--- src/rtl/universal_register_neg_clk_pkg.sv ---
// universal_register_neg_clk_pkg: shared mode encodings for the universal register
package universal_register_neg_clk_pkg;
  typedef enum logic [2:0] {
    MODE_HOLD = 3'b000,
    MODE_LOAD = 3'b001,
    MODE_SHR  = 3'b010,
    MODE_SHL  = 3'b011,
    MODE_ROR  = 3'b100,
    MODE_ROL  = 3'b101,
    MODE_INC  = 3'b110,
    MODE_DEC  = 3'b111
  } mode_e;
endpackage

--- src/rtl/universal_register_slice.sv ---
// universal_register_slice: one register bit with next-state mux, falling-edge flop and inc/dec ripple
module universal_register_slice
  import universal_register_neg_clk_pkg::*;
#(
  parameter logic RST_BIT = 1'b0
) (
  input  logic  clk,
  input  logic  rst,
  input  logic  en_n,
  input  mode_e mode,
  input  logic  d,
  input  logic  hi,
  input  logic  lo,
  input  logic  ci,
  output logic  q,
  output logic  co
);
  logic nxt;
  always_comb begin
    nxt = q;
    case (mode)
      MODE_LOAD:          nxt = d;
      MODE_SHR, MODE_ROR: nxt = hi;
      MODE_SHL, MODE_ROL: nxt = lo;
      MODE_INC, MODE_DEC: nxt = q ^ ci;
      default:            nxt = q;
    endcase
  end
  assign co = ci & (mode == MODE_DEC ? ~q : q);
  always_ff @(negedge clk) begin
    if (rst) q <= RST_BIT;
    else if (!en_n) q <= nxt;
  end
endmodule

--- src/rtl/universal_register_neg_clk.sv ---
// universal_register_neg_clk: falling-edge universal register with load/shift/rotate/inc/dec, carry and zero flags
module universal_register_neg_clk
  import universal_register_neg_clk_pkg::*;
#(
  parameter int                 WIDTH       = 8,
  parameter logic [WIDTH-1:0]   RESET_VALUE = '0
) (
  input  logic             Clkbar,
  input  logic             Reset,
  input  logic             Enbar,
  input  logic [2:0]       Mode,
  input  logic [WIDTH-1:0] in,
  input  logic             SerInR,
  input  logic             SerInL,
  output logic [WIDTH-1:0] out,
  output logic             Carry,
  output logic             Zero
);
  localparam int N = WIDTH - 1;
  mode_e mode;
  logic [WIDTH-1:0] hi, lo;
  logic [WIDTH:0] c;
  logic carry_nxt;
  assign mode = mode_e'(Mode);
  assign hi = {(mode == MODE_SHR) ? SerInR : out[0], out[N:1]};
  assign lo = {out[N-1:0], (mode == MODE_SHL) ? SerInL : out[N]};
  assign c[0] = 1'b1;
  for (genvar g = 0; g < WIDTH; g++) begin : g_bit
    universal_register_slice #(.RST_BIT(RESET_VALUE[g])) u_slice (
      .clk  (Clkbar),
      .rst  (Reset),
      .en_n (Enbar),
      .mode (mode),
      .d    (in[g]),
      .hi   (hi[g]),
      .lo   (lo[g]),
      .ci   (c[g]),
      .q    (out[g]),
      .co   (c[g+1])
    );
  end
  always_comb begin
    carry_nxt = Carry;
    case (mode)
      MODE_LOAD:          carry_nxt = 1'b0;
      MODE_SHR, MODE_ROR: carry_nxt = out[0];
      MODE_SHL, MODE_ROL: carry_nxt = out[N];
      MODE_INC, MODE_DEC: carry_nxt = c[WIDTH];
      default:            carry_nxt = Carry;
    endcase
  end
  always_ff @(negedge Clkbar) begin
    if (Reset) Carry <= 1'b0;
    else if (!Enbar) Carry <= carry_nxt;
  end
  assign Zero = ~|out;
endmodule

--- config.mk ---
export PLATFORM = asap7
export DESIGN_NAME = universal_register_neg_clk
export DESIGN_NICKNAME = d
export VERILOG_FILES = /design/src/rtl/universal_register_neg_clk_pkg.sv /design/src/rtl/universal_register_slice.sv /design/src/rtl/universal_register_neg_clk.sv
export SDC_FILE = /design/constraint.sdc
export NUM_CORES = 1
export LEC_CHECK = 0
export ABC_AREA = 1
export BUFFER_PORTS_ARGS = -buffer_cell BUFx2_ASAP7_75t_R
export CORE_ASPECT_RATIO = 1.2
export CORE_MARGIN = 1.2
export CORE_UTILIZATION = 40
export CORNER = BC
export DETAILED_ROUTE_END_ITERATION = 16
export GPL_TIMING_DRIVEN = 0
export PLACE_DENSITY_LB_ADDON = 0.12
export REMOVE_ABC_BUFFERS = 1
export SYNTH_ARGS = -nofsm -noshare
export SYNTH_HDL_FRONTEND = slang
export SYNTH_HIERARCHICAL = 1
export SYNTH_MINIMUM_KEEP_SIZE = 0
export SYNTH_SLANG_ARGS = --single-unit
export TNS_END_PERCENT = 1
--- constraint.sdc ---
# times in ps, capacitances in fF
create_clock -name Clkbar -period 355 [get_ports Clkbar]
set_input_delay 35.5 -clock Clkbar [delete_from_list [all_inputs] [get_ports Clkbar]]
set_output_delay 35.5 -clock Clkbar [all_outputs]
set_load 3 [all_outputs]
--- asap7_excerpts/config.mk ---
# From asap7/config.mk (excerpt)
# A value set with ?= is a default, which the design's own settings replace.
export DONT_USE_CELLS          = *x1p*_ASAP7* *xp*_ASAP7*
export DONT_USE_CELLS          += SDF* ICG*
export IO_PLACER_H             ?= M4
export IO_PLACER_V             ?= M5
export MIN_ROUTING_LAYER       ?= M2
export MIN_CLK_ROUTING_LAYER   ?= M4
export MAX_ROUTING_LAYER       ?= M7
--- asap7_excerpts/tech.lef ---
# From asap7/lef/asap7_tech_1x_201209.lef (excerpt)
LAYER M2
  TYPE ROUTING ;
  DIRECTION HORIZONTAL ;
  WIDTH 0.018 ;
  PITCH 0.045 0.036 ;
END M2
LAYER M3
  TYPE ROUTING ;
  DIRECTION VERTICAL ;
  PITCH 0.036 ;
  WIDTH 0.018 ;
END M3
LAYER M4
  TYPE ROUTING ;
  DIRECTION HORIZONTAL ;
  PITCH 0.048 ;
  WIDTH 0.024 ;
END M4
LAYER M5
  TYPE ROUTING ;
  DIRECTION VERTICAL ;
  PITCH 0.048 ;
  WIDTH 0.024 ;
END M5
LAYER M6
  TYPE ROUTING ;
  DIRECTION HORIZONTAL ;
  PITCH 0.064 ;
  WIDTH 0.032 ;
END M6
LAYER M7
  TYPE ROUTING ;
  DIRECTION VERTICAL ;
  PITCH 0.064 ;
  WIDTH 0.032 ;
  TYPE ROUTING ;
  DIRECTION VERTICAL ;
END M7
# From asap7/lef/asap7sc7p5t_28_R_1x_220121a.lef (excerpt)
SITE asap7sc7p5t
  CLASS CORE ;
  SIZE 0.054 BY 0.270 ;
END asap7sc7p5t
--- asap7_excerpts/setRC.tcl ---
# From asap7/setRC.tcl (excerpt)
# Resistance in kohm and capacitance in fF, per um of wire. Final timing uses extracted values instead.
set_layer_rc -layer M2 -resistance 4.62311E-02 -capacitance 1.84542E-01
set_layer_rc -layer M3 -resistance 3.63251E-02 -capacitance 1.53955E-01
set_layer_rc -layer M4 -resistance 2.03083E-02 -capacitance 1.89434E-01
set_layer_rc -layer M5 -resistance 1.93005E-02 -capacitance 1.71593E-01
set_layer_rc -layer M6 -resistance 1.18619E-02 -capacitance 1.76146E-01
set_layer_rc -layer M7 -resistance 1.25311E-02 -capacitance 1.47030E-01
set_wire_rc -signal -resistance 3.23151E-02 -capacitance 1.73323E-01
set_wire_rc -clock -resistance 5.13971E-02 -capacitance 1.44549E-01
--- asap7_excerpts/cells.lib ---
/* Parts of the Liberty data used for synthesis and timing (excerpt, values as in the source). It
   holds, for a selection of cell families, the type with the most instances after synthesis (run
   1). The tables are samples, cut to their first index points. Units and nominal conditions, the
   same in each file, are given once. Everything else is left out. */
/* asap7/lib/NLDM/asap7sc7p5t_AO_RVT_FF_nldm_211120.lib.gz */
library (asap7sc7p5t_AO_RVT_FF_nldm_211120) {
  delay_model : table_lookup;
  capacitive_load_unit (1,ff);
  leakage_power_unit : "1pW";
  time_unit : "1ps";
  voltage_unit : "1V";
  input_threshold_pct_fall : 50;
  input_threshold_pct_rise : 50;
  nom_temperature : 0;
  nom_voltage : 0.77;
  output_threshold_pct_fall : 50;
  output_threshold_pct_rise : 50;
  slew_lower_threshold_pct_fall : 10;
  slew_lower_threshold_pct_rise : 10;
  slew_upper_threshold_pct_fall : 90;
  slew_upper_threshold_pct_rise : 90;
  operating_conditions (PVT_0P77V_0C) {
    process : 1;
    temperature : 0;
    voltage : 0.77;
  }
  power_lut_template (power_template_7x7_x1) {
    variable_1 : input_transition_time;
    variable_2 : total_output_net_capacitance;
  }
  cell (AOI21x1_ASAP7_75t_R) {
    area : 0.11664;
    leakage_power () {
      value : 80.7926;
    }
    pin (Y) {
      direction : output;
      function : "(!A1 * !B) + (!A2 * !B)";
      internal_power () {
        related_pin : "B";
        when : "(!A1 * !A2)";
        rise_power (power_template_7x7_x1) {
          index_1 ("5, 10, 20");
          index_2 ("0.36, 0.72");
          values ( \
            "0.3248, 0.329582", \
            "0.319334, 0.321987", \
            "0.323579, 0.324528" \
          );
        }
      }
    }
    pin (A1) {
      direction : input;
      capacitance : 1.23979;
      rise_capacitance : 1.22328;
      fall_capacitance : 1.23979;
    }
    pin (A2) {
      direction : input;
      capacitance : 1.08977;
      rise_capacitance : 1.08884;
      fall_capacitance : 1.08977;
    }
    pin (B) {
      direction : input;
      capacitance : 1.24162;
      rise_capacitance : 1.24162;
      fall_capacitance : 1.23913;
    }
  }
}
/* asap7/lib/NLDM/asap7sc7p5t_INVBUF_RVT_FF_nldm_220122.lib.gz */
library (asap7sc7p5t_INVBUF_RVT_FF_nldm_211120) {
  cell (INVx1_ASAP7_75t_R) {
    area : 0.04374;
    leakage_power () {
      value : 32.6162;
    }
    pin (Y) {
      direction : output;
      function : "!A";
    }
    pin (A) {
      direction : input;
      capacitance : 0.683716;
      rise_capacitance : 0.683678;
      fall_capacitance : 0.683716;
    }
  }
}
/* asap7/lib/NLDM/asap7sc7p5t_SIMPLE_RVT_FF_nldm_211120.lib.gz */
library (asap7sc7p5t_SIMPLE_RVT_FF_nldm_250407) {
  power_lut_template (power_template_7x7) {
    variable_1 : input_transition_time;
    variable_2 : total_output_net_capacitance;
  }
  cell (NAND2x1_ASAP7_75t_R) {
    area : 0.08748;
    cell_leakage_power : 73.0228;
    leakage_power () {
      value : 73.0228;
    }
    pin (Y) {
      direction : output;
      function : "(!A) + (!B)";
      internal_power () {
        related_pin : "B";
        rise_power (power_template_7x7) {
          index_1 ("5, 10, 20");
          index_2 ("0.72, 1.44, 2.88");
          values ( \
            "0.258992, 0.283162, 0.305277", \
            "0.236216, 0.257186, 0.281577", \
            "0.228164, 0.240709, 0.257539" \
          );
        }
      }
    }
    pin (A) {
      direction : input;
      capacitance : 1.07898;
      rise_capacitance : 1.07898;
      fall_capacitance : 1.04531;
    }
    pin (B) {
      direction : input;
      capacitance : 1.08055;
      rise_capacitance : 1.07894;
      fall_capacitance : 1.08055;
    }
  }
}
# Word level (Yosys, flattened, before mapping)
# Cells that the tools add are included.
dict set report word_totals {
  output_inout_bits 10
  regBits 9
  wordCells 65
}
dict set report classes {
  n_bitwise 23
  n_mux 19
  n_reduce_logical 7
  eq_ne 7
}
# operator n
set op_table {}
lappend op_table {{1-bit one-hot mux with 4 select lines} 9}
lappend op_table {{3-bit equality test (second input constant)} 4}
lappend op_table {{1-bit two-way mux} 10}
lappend op_table {{1-bit inverter} 9}
lappend op_table {{8-bit OR reduction} 1}
lappend op_table {{1-bit AND} 7}
lappend op_table {{1-bit bitwise XOR} 7}
lappend op_table {{3-bit by 2-bit equality test with 1-bit output (second input constant)} 2}
lappend op_table {{2-bit OR reduction} 3}
lappend op_table {{4-bit nonzero test} 1}
lappend op_table {{3-bit by 1-bit equality test with 1-bit output (second input constant)} 1}
lappend op_table {{2-bit AND reduction} 1}
lappend op_table {{1-bit zero test} 1}

# Depth between registers and ports, before layout
# Gate-level depths: netlist (run 1).
dict set report logic_depth {
  word_depth 10
  depth_mapped 15
  ltp_nobuf 15
}

# Cells and area by module
# Netlist (run 1), hierarchy kept.
# module seq_area_each_um2 n_inst area_per_inst_um2 cells_per_inst
set by_module_without_submodules {}
lappend by_module_without_submodules {universal_register_slice 0.292 8 2.610 26}
lappend by_module_without_submodules {universal_register_neg_clk 0.292 1 3.383 37}

# Cells and area after synthesis (run 1), for the excerpt's cell types
# cell_type n total_area_um2
set synth_cell_usage {}
lappend synth_cell_usage {NAND2x1 77 6.736}
lappend synth_cell_usage {INVx1 28 1.225}
lappend synth_cell_usage {AOI21x1 26 3.033}
lappend synth_cell_usage {{types not in the excerpt (17)} 114 13.268}
lappend synth_cell_usage {{all cells} 245 24.261}

==> metrics, run 1 <==
Crit Path Max Fanout=6; setup violators final=6; most instantiated cells after synthesis=NAND2x1 (77), INVx1 (28), AOI21x1 (26), NOR2x1 (21); Post-synth top flop=DFFLQNx1; drt first pass iters=2; Yosys top cell by area=NAND2x1; critical path launch point type=primary input; CTS tree=built; top-area cell type share of the netlist area=0.278; R2R setup slack=87 ps; CTS root buf=BUFx2; H-tree levels=1; CP Data Arrival Time=248 ps; dpl hpwl=320 um; pin count of the biggest net entering global routing=19; nets=302; share of cells above drive strength 1=0.393; Ant. Diodes=0; worst-skew pair later-pin latency=31 ps; Max Root-Sink Buffers=2; Starting Density=0.413; PD cells=5940 nW/um^2; CTS buffer count=3; num ports=26; top cells by area, synth=NAND2x1 (28%), AOI21x1 (13%), DFFLQNx1 (11%), NOR2x1 (7.6%), OA21x2 (6.7%); gr usage total=0.0661; syn avg cell area=0.0990 um^2; Vias=1,908; top-count cell post-synth=NAND2x1; failing checks=setup timing; Crit Path Category=in -> reg; cell depth of the worst hold path=3; Hold EP=Carry$_SDFFE_NP0P_; register bit total from synthesis=9; placed cell areas=27.4 um^2; Hold Startpoint=Carry$_SDFFE_NP0P_; Cells after Synth=245; max-cap check violation count=0; FFs w/ async S/R, synth=0; sequential fraction of the synthesis area=0.108; ANT nets after route=0; DR vias/cell=5.50; Hold Path Class=reg -> reg; cell area after layout=30.3 um^2; Slew Viols, Final=0; Detailed Route Iter0 Violations=5; clk sinks=9; clk slew on worst S/H paths=15 ps; status=complete, but fails checks; RR Endpoint=g_bit[7].u_slice/q$_SDFFE_NP0P_; Yosys cell types=20; grt ovf=0; port bufs=25; Clock Skew=2.03 ps; area grow syn2layout=24.8%; Die Height=10.9 um; maximum VDD drop=1.10 mV; Core ar.=58.8 um^2; Least-Margin Pin Slew=49.2 ps; Setup TNS Final=-175 ps; Final Hold Fails=0; first-pass GRT wire length=867 um; RR Startpoint=g_bit[0].u_slice/q$_SDFFE_NP0P_; # DRC=0; setup ws final=-49.6 ps; Chip Width=9.51 um; Req. time, crit path=198 ps; relative slew slack=0.846; Cell Rows=31; CP Capture Type=flop; die area=104 um^2; Worst Reg-to-Reg Cells=14; vias in the first global route=1,861; Yosys warning count=40; Mapped Area=24.3 um^2; Avg WL per Cell=1.51 um; RSZ-0062 raised after global routing=true; GPL Wtd Cong=0.517; drt total wl=524 um; leakage=20.5 nW
-- critical path: stages --
cell and delay [ps]:
BUFx16f 12, AND4x2 25, OA21x2 18, OA21x2 19
OA21x2 18, OA21x2 17, OA21x2 17, OA21x2 17
OA21x2 20, NAND2x1 8, AOI21x1 10, NOR2x1 9
NAND2x1 9, AOI21x1 7
-- logic make-up (layout without fill, tap and decap cells) --
family | Yosys count | in the layout | share of synthesized area
XOR/XNOR | 9 | 9 | 0.0649
flip-flops | 9 | 9 | 0.108
buffers and inverters | 54 | 92 | 0.127
AND/OR/NAND/NOR | 128 | 128 | 0.497
AO/OA/AOI/OAI | 44 | 44 | 0.201
other | 1 | 3 | 0.00180
-- worst max-delay path by stage --
stage	cells past startpoint	slack, ps	to	start
2_1_floorplan	14	-71	Carry$_SDFFE_NP0P_	Mode[2]
3_3_place_gp	15	-203	Carry$_SDFFE_NP0P_	Mode[2]
3_5_place_dp	15	-201	Carry$_SDFFE_NP0P_	Mode[2]
4_1_cts	14	-50	g_bit[7].u_slice/q$_SDFFE_NP0P_	Mode[2]
5_1_grt	14	-54	g_bit[7].u_slice/q$_SDFFE_NP0P_	Mode[2]
6_report	14	-50	g_bit[7].u_slice/q$_SDFFE_NP0P_	Mode[2]
-- where the power goes --
group          leakage, nW  internal, W  switching, W
sequential            1.72    0.0000426    0.00000456
combinational         18.6    0.0000436     0.0000575
clock                0.174    0.0000150     0.0000165
total                 20.5     0.000101     0.0000786
-- cells in the final DEF (no fill, tap or decap) --
cell type,netlist,layout
INVx1,28,28
NOR2x1,21,21
OAI21x1,1,1
OR4x1,2,2
BUFx3,0,14
DFFLQNx1,9,3
NAND2x2,0,1
BUFx8,0,2
NOR2x2,9,9
BUFx12f,0,1
TIEHIx1,1,3
INVx3,16,16
AO21x1,1,1
BUFx16f,0,2
XNOR2x1,9,9
OR2x2,8,8
AND3x1,1,1
BUFx2,8,25
AOI21x1,26,26
OR3x1,1,1
NAND2x1,77,76
INVx2,2,2
AND4x2,8,8
OA21x2,16,16
NAND3x1,1,1
BUFx6f,0,1
BUFx4,0,1
DFFLQNx2,0,6
-- what timing repair did --
action | CTS | global route
hold buffers | 0 | 0
setup endpoints to repair | 10 | 7
resized for setup | 30 | 3
gates cloned | 3 | 0
pin swaps | 13 | 2
setup buffers | 13 | 1
-- sequential cells by signal, indices dropped and copies added (netlist names) --
register	cells
g_bit.u_slice/q	8
Carry	1
-- layer usage --
layer	wire, um	part of all wire	track usage	vias to the layer above
M1	-	-	-	813
M2	213	0.41	0.147	1007
M3	268	0.51	0.137	68
M4	26	0.050	0.0135	20
M5	15	0.029	0.0206	0
M6	0	0	0	0
M7	0	0	0	-
-- area by class of cell --
type                    instances  area, um^2
fillers                       390        28.5
multi-input cells             181        18.6
repair buffers                 42        4.26
flip-flops and latches          9        2.71
inverters                      46        2.51
well taps                      62        1.81
clock buffers                   4       0.292
tie cells                       3       0.131
-- through the flow --
stage	setup slack [ps]	power [W]	hold slack, ps	std cells	util
final	-49.6	0.000180	50.7	347	0.515
after global routing	-54.3	0.000187	54.3	347	0.515
after CTS	-49.5	0.000181	51.2	346	0.512
after detailed placement	-201	0.000143	52.2	326	0.466
after global placement	-203	0.000143	52.2	326	0.466
after floorplan	-70.8	0.000113	58.2	239	-
No activity file was read; power rests on OpenSTA's default activity.
==> run 2: changes to the inputs <==
Settings changed: CORE_UTILIZATION 40 to 59.
==> run 2 against run 1 <==
The run still ends with setup timing unresolved. Routed wire length fell by 7.6%. Power fell by 0.17%. Combinational power barely moved. Worst setup slack improved by 1.9 ps. First-iteration DRC count rose to 5.2 times the previous value. Die area fell by 25%. Global-route usage rose by 1.7 points. Via count rose by 0.94%. Hold slack improved by 0.36 ps. Critical path type unchanged. Critical endpoint unchanged. Largest power group unchanged. Highest routed layer unchanged.
==> metrics, run 2 (same netlist as run 1, synthesis figures left out) <==
status=complete, but fails checks; failing checks=setup timing; Final Util=0.767 (+0.252); cells along the critical path=BUFx16f > AND4x2 > OA21x2 > OA21x2 > OA21x2 > OA21x2 > OA21x2 > OA21x2 > OA21x2 > NAND2x1 > AOI21x1 > NOR2x1 > NAND2x1 > AOI21x1; # DRC=0 (unchanged); grt ovf=0 (unchanged); hold_ws=51.0 ps (+0.360 ps); die area=77.8 um^2 (-25%); drt first pass iters=2 (unchanged); Cell Rows=25 (-19%); H-tree levels=1 (unchanged); PD cells=5990 nW/um^2 (+0.95%); Chip Width=8.25 um (-13%); Crit Path Max Fanout=6 (unchanged); CTS tree=built; GPL Wtd Cong=0.459 (-11%); share of cells above drive strength 1=0.392 (-0.00137); clk slew on worst S/H paths=14 ps (about the same); vias in the first global route=1,881 (+1.1%); nets=303 (+0.33%); gr usage total=0.0831 (+0.0170); Least-Margin Pin Slew=48.3 ps (-0.927 ps); Ant. Diodes=0 (unchanged); CP Data Arrival Time=246 ps (about the same); max reg flops=8 (unchanged); setup violators final=6 (unchanged); RSZ-0062 raised after global routing=true; Bufs and invs on worst path=1 (unchanged); Starting Density=0.622 (+0.209); Max Root-Sink Buffers=2 (unchanged); Top Registers=g_bit.u_slice/q: 8 flops, Carry: 1 flops; Detailed Route Iter0 Violations=26 (+21); Final Non-Filler Cells=336 (-3.2%); CTS buffer count=3 (unchanged); CP startpoint=Mode[1]; clk sinks=9 (unchanged); pin count of the biggest net entering global routing=19 (unchanged); RR Startpoint=g_bit[0].u_slice/q$_SDFFE_NP0P_; ANT nets after route=0 (unchanged); commonest cells after routing, fill and taps aside=NAND2x1 (76), INVx1 (28), AOI21x1 (26), BUFx2 (26), NOR2x1 (21); critical path launch point type=primary input; num ports=26 (unchanged); dpl hpwl=297 um (-7.2%); cell area after layout=29.9 um^2 (-1.1%); most common cell after layout, fill and taps aside=NAND2x1; DP Cell Count=314 (-3.7%); placed cell areas=27.0 um^2 (-1.3%); Die Height=9.42 um (-14%); CP max-delay cell=AND4x2; port bufs=25 (unchanged); maximum VDD drop=2.66 mV (+140%); DR vias/cell=5.73 (+4.2%); CTS root buf=BUFx2; Core ar.=39.0 um^2 (-34%); Setup TNS Final=-175 ps (+0.572 ps); CP Capture Type=flop; Slew Viols, Final=0 (unchanged); Top reg by flops=g_bit.u_slice/q; Clock Skew=1.47 ps (-0.555 ps); Vias=1,926 (+0.94%); largest stage delay on the critical path=25 ps (about the same); max-cap check violation count=0 (unchanged); area grow syn2layout=23.4%; delay-heaviest family, CP=compound AO/OA/AOI/OAI gates; drt total wl=484 um (-7.6%); CP dominant cell by count=OA21x2; leakage=20.4 nW (-0.40%); Hold Startpoint=Carry$_SDFFE_NP0P_; Avg WL per Cell=1.44 um (-4.6%); Crit Path Category=in -> reg; relative slew slack=0.849 (+0.00290); Hold Path Class=reg -> reg; Final Hold Fails=0 (unchanged); worst-skew pair later-pin latency=30 ps (about the same); setup ws final=-47.7 ps (+1.91 ps); first-pass GRT wire length=819 um (-5.5%); Req. time, crit path=198 ps (about the same)
-- run 2: changes by cell type in the layout (fill, tap and decap cells not counted), sizes merged --
| cell | change |
|---|---|
| BUF | +1 |
-- run 2: final cells by class --
cell class | instances | area [um^2]
repair buffers | 43 | 4.27
multi-input cells | 181 | 18.6
flip-flops and latches | 9 | 2.70
clock buffers | 4 | 0.292
fillers | 205 | 9.07
tie cells | 3 | 0.131
inverters | 46 | 2.52
well taps | 50 | 1.46
-- run 2: power by group --
part / switching, W / internal, W
Combinational: 0.0000578 / 0.0000433
Clock: 0.0000163 / 0.0000150
Sequential: 0.00000452 / 0.0000425
Total: 0.0000786 / 0.000101
-- run 2: worst min-delay path, delay by kind of cell, from the launching register on --
family,cells,cell delay (ps)
compound gates,1,7
flops,1,37
simple gates,1,7
buf+inv,1,10
-- run 2: routing by layer --
metal	share of wire	track usage	up-vias	routed length [um]
M2	0.34	0.179	1013	165
M4	0.087	0.0208	18	42
M3	0.53	0.174	86	257
M1	-	-	809	-
M7	0	0	-	0
M6	0	0	0	0
M5	0.037	0.0269	0	18
-- run 2: repair_timing --
item / 4_1_cts / 5_1_grt
gates resized for setup: 28 / 2
setup endpoints to repair: 10 / 6
gates cloned: 3 / 0
setup buffers: 14 / 1
pin swaps: 11 / 3
hold buffers: 0 / 0
hold endpoints to repair: 0 / 0
-- run 2: through the flow --
stage | power, W | setup slack [ps]
after global placement | 0.000142 | -196
after global routing | 0.000187 | -53.0
final | 0.000179 | -47.7
after detailed placement | 0.000142 | -198
after CTS | 0.000179 | -48.8
after floorplan | 0.000113 | -70.8
-- run 2: final timing paths --
| kind | end | slack [ps] | cells after the start |
|---|---|---|---|
| worst max-delay path | g_bit[7].u_slice/q$_SDFFE_NP0P_ | -48 | 14 |
| worst min-delay path | Carry$_SDFFE_NP0P_ | 51 | 3 |
| worst max register to register | g_bit[7].u_slice/q$_SDFFE_NP0P_ | 88 | 14 |
| worst min register to register | Carry$_SDFFE_NP0P_ | 51 | 3 |
==> run 3: changes to the inputs <==
Settings changed: CORE_MARGIN 1.2 to unset.
==> run 3 against run 2 <==
The run still ends with setup timing unresolved. Design area hardly changed. Highest routed layer unchanged. Sequential share of layout area is 0.089 points higher. Register-to-register slack better by 7 ps.
==> metrics, run 3 (same netlist as run 1, synthesis figures left out) <==
Vias=1,925 (-0.052%); Final Hold Fails=0 (unchanged); leakage=20.6 nW (+0.61%); fillers=228 (+11%); area grow syn2layout=23.5% (about the same); Die Height=9.02 um (-4.2%); Hold Buf Count CTS=0 (unchanged); clk slew on worst S/H paths=14 ps (about the same); CP Data Arrival Time=241 ps (-6 ps); nets=303 (unchanged); # DRC=0 (unchanged); Starting Density=0.622 (unchanged); drt total wl=458 um (-5.4%); H-tree levels=1 (unchanged); PD cells=5990 nW/um^2 (-0.12%); Cell Rows=25 (unchanged); DR vias/cell=5.73 (about the same); register area=2.73 um^2 (+1.1%); die area=70.9 um^2 (-8.9%); cells along the critical path=BUFx16f > AND4x2 > OA21x2 > OA21x2 > OA21x2 > OA21x2 > OA21x2 > OA21x2 > OA21x2 > NAND2x1 > AOI21x1 > NOR2x1 > NAND2x1 > AOI21x1; most common cell after layout, fill and taps aside=NAND2x1; Clock Skew=1.32 ps (-0.152 ps); dpl hpwl=288 um (-3.1%); RSZ-0062 raised after global routing=true; Crit Path Max Fanout=6 (unchanged); ANT nets after route=0 (unchanged); status=complete, but fails checks; Least-Margin Pin Slew=46.7 ps (-1.55 ps); area of the multi-input gates=18.6 um^2 (unchanged); Final Util=0.768 (about the same); port bufs=25 (unchanged); R2R setup slack=95 ps (+7 ps); Req. time, crit path=198 ps (about the same); Crit Path Category=in -> reg; maximum VDD drop=2.77 mV (+4.3%); CTS buffer count=3 (unchanged); CTS root buf=BUFx2; commonest cells after routing, fill and taps aside=NAND2x1 (76), INVx1 (28), AOI21x1 (26); CP Capture Type=flop; max-cap check violation count=0 (unchanged); Max Root-Sink Buffers=2 (unchanged); grt ovf=0 (unchanged); Ant. Diodes=0 (unchanged); Slew Viols, Final=0 (unchanged); Core ar.=39.0 um^2 (unchanged); max reg flops=8 (unchanged); setup ws final=-42.2 ps (+5.44 ps); share of cells above drive strength 1=0.399 (+0.00699); Top reg by flops=g_bit.u_slice/q; Chip Width=7.85 um (-4.8%); gr usage total=0.0913 (+0.00823); largest stage delay on the critical path=25 ps (about the same); Avg WL per Cell=1.36 um (-5.4%); worst-skew pair later-pin latency=30 ps (about the same); clk sinks=9 (unchanged); Detailed Route Iter0 Violations=25 (-3.8%); GPL Wtd Cong=0.493 (+7.4%); pin count of the biggest net entering global routing=19 (unchanged); Hold Path Class=reg -> reg; failing checks=setup timing; CP max-delay cell=AND4x2; num ports=26 (unchanged); relative slew slack=0.854 (+0.00485); Top Registers=g_bit.u_slice/q: 8 flops, Carry: 1 flops; CP dominant cell by count=OA21x2; setup violators final=6 (unchanged); critical path launch point type=primary input; CTS tree=built; Setup TNS Final=-151 ps (+23.3 ps); vias in the first global route=1,822 (-3.1%); first-pass GRT wire length=811 um (-0.98%); drt first pass iters=2 (unchanged)
==> run 3: cell types whose count changed in the layout (fill, tap and decap cells not counted) <==
cell | before | now
DFFLQNx1 | 4 | 2
DFFLQNx2 | 5 | 7
BUFx2 | 26 | 25
BUFx3 | 15 | 16
INVx3 | 15 | 16
INVx4 | 1 | 0
==> run 3: worst paths after layout <==
path	from	end	cells past startpoint
setup / recovery	Mode[2]	g_bit[7].u_slice/q$_SDFFE_NP0P_	14
hold / removal	Carry$_SDFFE_NP0P_	Carry$_SDFFE_NP0P_	3
setup reg to reg	g_bit[0].u_slice/q$_SDFFE_NP0P_	g_bit[7].u_slice/q$_SDFFE_NP0P_	14
hold reg to reg	Carry$_SDFFE_NP0P_	Carry$_SDFFE_NP0P_	3
==> run 3: through the flow <==
step	cells	area (um^2)	hold slack (ps)	setup WS, ps	power, W
3_5_place_dp	314	27.0	52.0	-197	0.000142
4_1_cts	336	29.9	51.6	-42.8	0.000180
6_report	336	30.0	51.3	-42.2	0.000179
2_1_floorplan	239	23.8	58.2	-70.8	0.000113
3_3_place_gp	314	27.0	52.0	-196	0.000142
5_1_grt	336	30.0	53.7	-47.7	0.000186
==> run 3: power by group <==
group | switching (W) | total [W] | internal [W]
clock network | 0.0000164 | 0.0000313 | 0.0000150
registers | 0.00000450 | 0.0000472 | 0.0000427
logic | 0.0000573 | 0.000101 | 0.0000435
total | 0.0000782 | 0.000179 | 0.000101
==> run 3: layout make-up <==
class / instances / share of cell area
inverter: 46 / 0.0837
clock buffer: 4 / 0.00973
tap: 50 / 0.0487
tie: 3 / 0.00438
timing repair buffer: 43 / 0.143
multi-input combinational: 181 / 0.619
sequential: 9 / 0.0910
==> run 3: repair_timing <==
| action | 4_1_cts | 5_1_grt |
|---|---|---|
| cloned | 3 | 0 |
| resized for setup | 31 | 1 |
| pin swaps | 13 | 3 |
| setup buffers | 15 | 0 |
| endpoints found under the hold margin | 0 | 0 |
| endpoints found under the setup margin | 10 | 6 |
==> run 3: worst max-delay path: cells and delay by family <==
kind                   cells  cell delay [ps]
AOI/OAI and AO/OA          9              139
buffers and inverters      1               12
and+or+nand+nor            4               51
==> run 3: routing by layer <==
layer  wire (um)  vias up  GRT usage
M1             -      813          -
M2           162      986      0.206
M3           235      110      0.186
M4            47       16     0.0236
M5            13        0     0.0260
M6             0        0          0
M7             0        -          0
